### src/rtl/widexnor_serializer.sv
// widexnor_serializer: MSB-first serializer of an activation/weight word pair for a bit-serial XNOR stage
// Ports:
//   clk        rising-edge clock
//   reset      asynchronous active-low reset
//   in_valid   word pair offered on a_in/w_in
//   in_ready   word pair can be taken this cycle (idle, or on the last beat of a word)
//   a_in, w_in parallel activation/weight words (wide bits)
//   a, w       registered serial bits, MSB first, zero when out_valid is low
//   out_valid  a/w carry a beat this cycle
//   done       pulse on the last beat of a word
//   x_parity   only with WIDEXNOR_SER_PARITY_EN: XOR-reduction of ~(a_in ^ w_in), held for the word
// Optional feature macro: WIDEXNOR_SER_PARITY_EN
module widexnor_serializer #(
    parameter int wide = 72
) (
    input  logic            clk,
    input  logic            reset,
    input  logic            in_valid,
    output logic            in_ready,
    input  logic [wide-1:0] a_in,
    input  logic [wide-1:0] w_in,
    output logic            a,
    output logic            w,
    output logic            out_valid,
    output logic            done
`ifdef WIDEXNOR_SER_PARITY_EN
    ,
    output logic            x_parity
`endif
);
    localparam int cw = $clog2(wide);
    localparam logic [cw-1:0] last_beat = cw'(wide - 1);

    typedef enum logic {IDLE, SHIFT} state_t;

    state_t            state_q, state_d;
    logic [cw-1:0]     cnt_q, cnt_d;
    logic [wide-1:0]   a_sr_q, a_sr_d;
    logic [wide-1:0]   w_sr_q, w_sr_d;
    logic              a_q, a_d;
    logic              w_q, w_d;
    logic              out_valid_q, out_valid_d;
    logic              done_q, done_d;
    logic              on_last;
    logic              xfer;

    assign on_last  = (state_q == SHIFT) && (cnt_q == last_beat);
    assign in_ready = (state_q == IDLE) || on_last;
    assign xfer     = in_valid && in_ready;

    // The shift registers hold the bits still to be sent, left-aligned; the
    // first bit goes straight into a_q/w_q on the capturing edge.
    always_comb begin
        state_d     = state_q;
        cnt_d       = cnt_q;
        a_sr_d      = a_sr_q;
        w_sr_d      = w_sr_q;
        a_d         = 1'b0;
        w_d         = 1'b0;
        out_valid_d = 1'b0;
        if (xfer) begin
            state_d     = SHIFT;
            cnt_d       = '0;
            a_sr_d      = {a_in[wide-2:0], 1'b0};
            w_sr_d      = {w_in[wide-2:0], 1'b0};
            a_d         = a_in[wide-1];
            w_d         = w_in[wide-1];
            out_valid_d = 1'b1;
        end else if (state_q == SHIFT && !on_last) begin
            cnt_d       = cnt_q + 1'b1;
            a_sr_d      = {a_sr_q[wide-2:0], 1'b0};
            w_sr_d      = {w_sr_q[wide-2:0], 1'b0};
            a_d         = a_sr_q[wide-1];
            w_d         = w_sr_q[wide-1];
            out_valid_d = 1'b1;
        end else begin
            state_d = IDLE;
            cnt_d   = '0;
        end
        done_d = out_valid_d && (cnt_d == last_beat);
    end

    always_ff @(posedge clk or negedge reset) begin
        if (!reset) begin
            state_q <= IDLE;
        end else begin
            state_q <= state_d;
        end
    end

    always_ff @(posedge clk or negedge reset) begin
        if (!reset) begin
            cnt_q       <= '0;
            a_sr_q      <= '0;
            w_sr_q      <= '0;
            a_q         <= 1'b0;
            w_q         <= 1'b0;
            out_valid_q <= 1'b0;
            done_q      <= 1'b0;
        end else begin
            cnt_q       <= cnt_d;
            a_sr_q      <= a_sr_d;
            w_sr_q      <= w_sr_d;
            a_q         <= a_d;
            w_q         <= w_d;
            out_valid_q <= out_valid_d;
            done_q      <= done_d;
        end
    end

    assign a         = a_q;
    assign w         = w_q;
    assign out_valid = out_valid_q;
    assign done      = done_q;

`ifdef WIDEXNOR_SER_PARITY_EN
    logic x_parity_q, x_parity_d;

    always_comb x_parity_d = xfer ? ^(~(a_in ^ w_in)) : x_parity_q;

    always_ff @(posedge clk or negedge reset) begin
        if (!reset) begin
            x_parity_q <= 1'b0;
        end else begin
            x_parity_q <= x_parity_d;
        end
    end

    assign x_parity = x_parity_q;
`endif

endmodule

### config.mk
export PLATFORM = asap7
export DESIGN_NAME = widexnor_serializer
export DESIGN_NICKNAME = d
export VERILOG_FILES = /design/src/rtl/widexnor_serializer.sv
export SDC_FILE = /design/constraint.sdc
export NUM_CORES = 1
export LEC_CHECK = 0
export BUFFER_PORTS_ARGS = -buffer_cell BUFx2_ASAP7_75t_R
export CAP_MARGIN = 20
export CORE_ASPECT_RATIO = 0.9
export CORE_UTILIZATION = 40
export CORNER = TC
export CTS_CLUSTER_SIZE = 14
export DETAILED_ROUTE_END_ITERATION = 6
export PLACE_DENSITY = 0.66
export SYNTH_ARGS = -nofsm -noshare
export SYNTH_HDL_FRONTEND = slang
export SYNTH_SLANG_ARGS = --single-unit
### constraint.sdc
# times in ps, capacitances in fF
create_clock -name clk -period 335 [get_ports clk]
set_clock_uncertainty 15 [all_clocks]
set_input_delay 67 -clock clk [delete_from_list [all_inputs] [get_ports clk]]
set_output_delay 67 -clock clk [all_outputs]
set_load 0.5 [all_outputs]
==> results of run 1 <==
## routing by layer
| layer | GRT usage (%) | vias up | wire length (um) |
|---|---|---|---|
| M1 | - | 3142 | - |
| M2 | 19.2 | 4498 | 928 |
| M3 | 13.3 | 427 | 1010 |
| M4 | 1.92 | 93 | 206 |
| M5 | 2.91 | 0 | 99 |
| M6 | 0 | 0 | 0 |
| M7 | 0 | - | 0 |
## report_power, final
| group | switching (mW) | leakage (nW) | total, mW | internal [mW] |
|---|---|---|---|---|
| clock | 0.232 | 6.56 | 0.466 | 0.234 |
| combinational | 0.295 | 66.0 | 0.787 | 0.491 |
| sequential | 0.186 | 25.0 | 0.979 | 0.793 |
## final cells by class
cell class                      count  area share, %
Inverter                            9          0.294
Clock inverter                     12          0.944
Sequential cell                   154           40.6
Tap cell                          120           2.44
Clock buffer                       19           2.45
Timing Repair Buffer              191           10.7
Tie cell                          154           4.69
Multi-Input combinational cell    592           37.9
## kinds of logic after synthesis
family / synth area share, %
other cells: 0.0367
xor+xnor: 0.269
compound gates: 23.1
flops: 49.0
simple gates: 22.3
buf+inv: 5.23
## metrics by stage
step / hold WS [ps] / setup TNS [ps] / utilization, %
after global placement: 41.7 / 0 / 46.9
after CTS: 2.96 / 0 / 48.9
after detailed placement: 43.0 / 0 / 46.9
after global routing: 1.43 / -2.37 / 48.9
final: 4.11 / -92.4 / 48.9
after floorplan: 30.8 / 0 / -
## worst max path at each step
stage            endpoint  cells past startpoint  startpoint
4_1_cts          in_ready                      4    cnt_q[4]
3_3_place_gp            a                      5    cnt_q[1]
5_1_grt          in_ready                      4    cnt_q[4]
2_1_floorplan    in_ready                      5    cnt_q[1]
6_report       a_sr_q[57]                      6    cnt_q[2]
3_5_place_dp   a_sr_q[18]                      5    cnt_q[5]
## flip-flops by register name, summed over array words and instances (netlist names)
register / count
out_valid: 1
w_sr_q: 71
a_sr_q: 71
a: 1
done: 1
state_q: 1
w: 1
cnt_q: 7
## placed cells by master, fill, tap and decap left out, types with 5 or more instances in the layout
cell           n
AND3x1         5
AO21x1       136
BUFx10        18
BUFx2        155
BUFx3         25
BUFx6f         9
DFFASRHQNx1  154
INVx1          8
NAND2x1      148
NOR2x1       138
OA21x2       144
TIEHIx1      154
## worst max-delay path: stages, from the launching register on
cell and delay [ps]:
DFFASRHQNx1 61, OR3x1 37, OA31x2 31, BUFx3 28
BUFx10 31, NAND2x1 36, OA21x2 28
## Yosys cell counts, drive strengths merged
master     count
XOR2           2
AND2           3
OA211          2
OA31           1
OA21         144
OR3            4
NOR2         138
BUF           64
TIEHI          1
AO21         136
OR2            3
OAI21          4
NAND2        148
OR4            1
NAND3          1
DFFASRHQN    154
AND3           5
INV            9
## repair_timing
item / 4_1_cts / 5_1_grt
gates resized for setup: 2 / 0
setup buffers: 7 / 0
endpoints found under the hold margin: 51 / 0
endpoints found under the setup margin: 1 / 1
pin swaps: 3 / 2
hold buffers: 5 / 0
gates cloned: 0 / 0
==> flow_metrics.env, run 1 <==
export IMPL_min_path_type="input port to asynchronous set/reset pin"
export IMPL_grt_setup_unrepaired="yes"
export IMPL_clock_latency_ps=85
export IMPL_die_x_um=20.2
export IMPL_vias_per_cell=6.52
export IMPL_synth_top_area_share_pct=49.0
export IMPL_cts_tree="built"
export IMPL_slew_headroom_pct=41.4
export IMPL_worstMarginPinSlew_ps=187
export IMPL_multi_input_area_um2=54.4
export IMPL_syn2layout_area_growth_pct=20.7
export IMPL_min_period_over_period_pct=103
export IMPL_final_area_um2=144
export IMPL_regArea_um2=58.4
export IMPL_yosys_warnings=1
export IMPL_postSynthAreaPerCell_um2=0.145
export IMPL_cp_end_kind="flop"
export IMPL_die_y_um=18.4
export IMPL_layout_drive_gt1_share_pct=33.4
export IMPL_cellPowerDensity_nw_per_um2=15500
export IMPL_rr_worst_depth=6
export IMPL_fin_ws_ps=-9.90
export IMPL_clockBufferDepth=2
export IMPL_initialDrtViolationCount=258
export IMPL_required_ps=383
export IMPL_violations="negative setup slack"
export IMPL_synth_cells=820
export IMPL_routedWlPerCell_um=1.79
export IMPL_cp_arrival_ps=393
export IMPL_grt_max_degree=73
export IMPL_yosysUniqueCellTypes=22
export IMPL_syn_area_um2=119
export IMPL_synthTopCellsByArea="DFFASRHQNx1, OA21x2, NAND2x1, NOR2x1, AO21x1"
export IMPL_power_mw=2.23
export IMPL_fin_cells=1251
export IMPL_route_detailed_drc=0
export IMPL_vias=8160
export IMPL_antenna_cells=0
export IMPL_rr_endpoint="a_sr_q[57]"
export IMPL_ir_drop_mv=3.79
export IMPL_path_class="flop to flop"
export IMPL_die_area_um2=371
export IMPL_coreArea_um2=294
export IMPL_hold_viol=0
export IMPL_cap_violations=0
export IMPL_cp_max_fo=72
export IMPL_cts_sinks=154
export IMPL_numCtsBuffers=17
export IMPL_yosysSeqAreaShare_pct=49.0
export IMPL_synth_largest_area_cell="DFFASRHQNx1"
export IMPL_r2r_slack_ps=-10
export IMPL_routed_wl_um=2240
export IMPL_fp_row_count=60
export IMPL_cts_htree_levels=4
export IMPL_io_buffers=151
export IMPL_maxSlewViolCount=0
export IMPL_gp_congestion=0.535
export IMPL_r2r_start="cnt_q[2]"
export IMPL_setup_violations=17
export IMPL_io_pin_count=152
export IMPL_clkSlewWorstSetupHoldPaths_ps=18
export IMPL_placed_cell_area_um2=138
export IMPL_grt_pass1_vias=7634
export IMPL_cp_start_kind="flop"
export IMPL_dp_cells=1208
export IMPL_clock_root_buffer="BUFx4"
export IMPL_grt_pass1_wl_um=3650
export IMPL_start_util_pct=40.5
export IMPL_firstDrtPassIters=3
export IMPL_hpwl_um=1530
export IMPL_ant_nets=0
export IMPL_nNetsFinal=1266
export IMPL_dp_slack_ps=39.0
export IMPL_ys_ff_latch=154
export IMPL_fin_crit_ps=345
export IMPL_nFillCells=1627
export IMPL_grt_overflow=0
export IMPL_track_usage_pct=7.50
export IMPL_status="finished with violations"
export IMPL_leakagePower_nw=97.6
export IMPL_timing_fmax_mhz=2900
Note: power is estimated with default switching activity, not from simulation.
==> run 2: changes to the inputs <==
--- a/config.mk
+++ b/config.mk
@@ -7,7 +7,7 @@
 export LEC_CHECK = 0
 export BUFFER_PORTS_ARGS = -buffer_cell BUFx2_ASAP7_75t_R
 export CAP_MARGIN = 20
-export CORE_ASPECT_RATIO = 0.9
+export CORE_ASPECT_RATIO = 2
 export CORE_UTILIZATION = 40
 export CORNER = TC
 export CTS_CLUSTER_SIZE = 14
==> run 2 against run 1 <==
  * Worst setup slack improved by 18 ps
  * Largest cell class unchanged
  * The flow now finishes without violations
  * Final cell count increased by 3.9%
  * Register-to-register slack improved by 22 ps
  * Wire length decreased by 1.9%
  * Critical path type is now flop to output pin
  * Maximum frequency increased by 5.7%
  * Sequential power about the same
  * Sequential share of layout area decreased by 1.3 points
  * Final area increased by 3.2%
==> flow_metrics.env, run 2 (synthesized netlist as in run 1, its figures left out) <==
export IMPL_path_class="flop to output pin"
export IMPL_fin_cells=1300
export IMPL_initialDrtViolationCount=299
export IMPL_numCtsBuffers=17
export IMPL_antenna_cells=0
export IMPL_status="completed"
export IMPL_vias_per_cell=6.23
export IMPL_reg_top3="a_sr_q (71), w_sr_q (71), cnt_q (7)"
export IMPL_hold_viol=0
export IMPL_m4_length_um=271
export IMPL_cp_start_kind="flop"
export IMPL_grt_overflow=0
export IMPL_min_path_type="input port to asynchronous set/reset pin"
export IMPL_rr_worst_depth=6
export IMPL_route_detailed_drc=0
export IMPL_swShare_pct=29.9
export IMPL_p_int_mw=1.68
export IMPL_die_x_um=14.2
export IMPL_syn2layout_area_growth_pct=24.5
export IMPL_cts_tree="built"
export IMPL_die_y_um=26.4
export IMPL_fin_crit_ps=326
export IMPL_power_frac_seq_pct=40.9
export IMPL_slowest_delay_ps=61
export IMPL_cp_end_kind="output pin"
export IMPL_worstMarginPinSlew_ps=132
export IMPL_drt_m2_wl_um=947
export IMPL_power_switching_mw=0.719
export IMPL_cap_violations=0
export IMPL_track_usage_pct=7.34
export IMPL_gp_congestion=0.551
export IMPL_timing_fmax_mhz=3060
export IMPL_grt_pass1_vias=7426
export IMPL_cellPowerDensity_nw_per_um2=16200
export IMPL_routed_wl_um=2200
export IMPL_min_period_over_period_pct=97.4
export IMPL_required_ps=253
export IMPL_die_area_um2=375
export IMPL_maxSlewViolCount=0
export IMPL_dp_cells=1262
export IMPL_io_buffers=151
export IMPL_clock_latency_ps=80
export IMPL_clkSlewWorstSetupHoldPaths_ps=13
export IMPL_cp_arrival_ps=244
export IMPL_layout_common_cells="DFFASRHQNx1, TIEHIx1, BUFx2"
export IMPL_ir_drop_mv=5.46
export IMPL_cp_cell_sequence="OR3x1 > OA31x2 > INVx2 > BUFx2"
export IMPL_power_mw=2.40
export IMPL_fp_row_count=90
export IMPL_comb_power_share_pct=32.9
export IMPL_crit_slowest_cell="DFFASRHQNx1"
export IMPL_grt_pass1_wl_um=3600
export IMPL_dr_wl_m3_um=923
export IMPL_leakagePower_nw=105
export IMPL_cp_max_fo=5
export IMPL_hpwl_um=1480
export IMPL_grt_max_degree=72
export IMPL_io_pin_count=152
export IMPL_p_clk_share_pct=26.2
export IMPL_start_util_pct=40.3
export IMPL_setup_violations=0
export IMPL_cts_htree_levels=4
export IMPL_routedWlPerCell_um=1.69
export IMPL_cts_sinks=154
export IMPL_vias=8095
export IMPL_clock_root_buffer="BUFx8"
export IMPL_nNetsFinal=1254
export IMPL_firstDrtPassIters=4
export IMPL_slew_headroom_pct=58.7
export IMPL_coreArea_um2=295
export IMPL_layout_drive_gt1_share_pct=32.8
export IMPL_ant_nets=0
export IMPL_clockBufferDepth=2
run 2: cell types whose count changed in the layout (fill, tap and decap cells not counted), moves of 5 or more:
cell,before,now
BUFx10,18,4
BUFx16f,0,16
BUFx24,0,6
BUFx3,25,13
INVx3,3,8
run 2: power groups by stage:
stage	Sequential, mW	Combinational (mW)	Clock [mW]
6_report	0.982	0.791	0.628
2_1_floorplan	0.978	0.678	0
4_1_cts	0.983	0.791	0.640
5_1_grt	0.996	0.833	0.658
3_5_place_dp	0.991	0.775	0
3_3_place_gp	0.992	0.765	0
run 2: per-layer routing:
layer,global-route usage (%),share of wire (%),up-vias
M5,2.12,2.6,0
M3,12.2,42,421
M2,18.9,43,4508
M4,3.71,12,47
M1,-,-,3119
M7,0,0,-
M6,0,0,0
run 2: critical path, delay by kind of cell (launching register included):
| family | cells | cell delay (ps) |
|---|---|---|
| flip-flops | 1 | 61 |
| AND/OR/NAND/NOR | 1 | 39 |
| buffers and inverters | 2 | 36 |
| AO/OA/AOI/OAI | 1 | 30 |
run 2: area by class of cell:
type                            count  area, um^2
Timing Repair Buffer              179        16.3
Fill cell                        1503         147
Tap cell                          180        5.25
Sequential cell                   154        58.4
Clock buffer                       22        6.04
Inverter                            9       0.408
Multi-Input combinational cell    592        54.4
Tie cell                          154        6.74
Clock inverter                     10       0.787
run 2: metrics by stage:
step / area, um^2 / setup WS [ps] / utilization, % / hold WS, ps / TNS, ps
floorplan: 126 / 55.7 / - / 30.8 / 0
global placement: 141 / 41.3 / 47.7 / 41.7 / 0
detailed placement: 141 / 39.1 / 47.7 / 42.4 / 0
CTS: 148 / 1.24 / 50.2 / 3.49 / 0
global route: 148 / -1.13 / 50.2 / 2.47 / -1.13
finish: 148 / 8.60 / 50.2 / 6.01 / 0
run 2: timing repair:
item                                   CTS  global route
endpoints found under the hold margin   35             0
setup endpoints to repair                1             2
gates resized for setup                  0             0
pin swaps                                1             2
setup buffers                            4             1
hold buffers                             1             0
run 2: path summary, 6_finish.rpt:
kind	from	to	slack, ps
worst max-delay path	cnt_q[0]	in_ready	9
worst min-delay path	reset	w_sr_q[21]	6
worst max register to register	cnt_q[0]	w_sr_q[31]	13
worst min register to register	w_sr_q[71]	w	36
max in group asynchronous	reset	w_sr_q[60]	190
min in group clk	w_in[71]	w	7
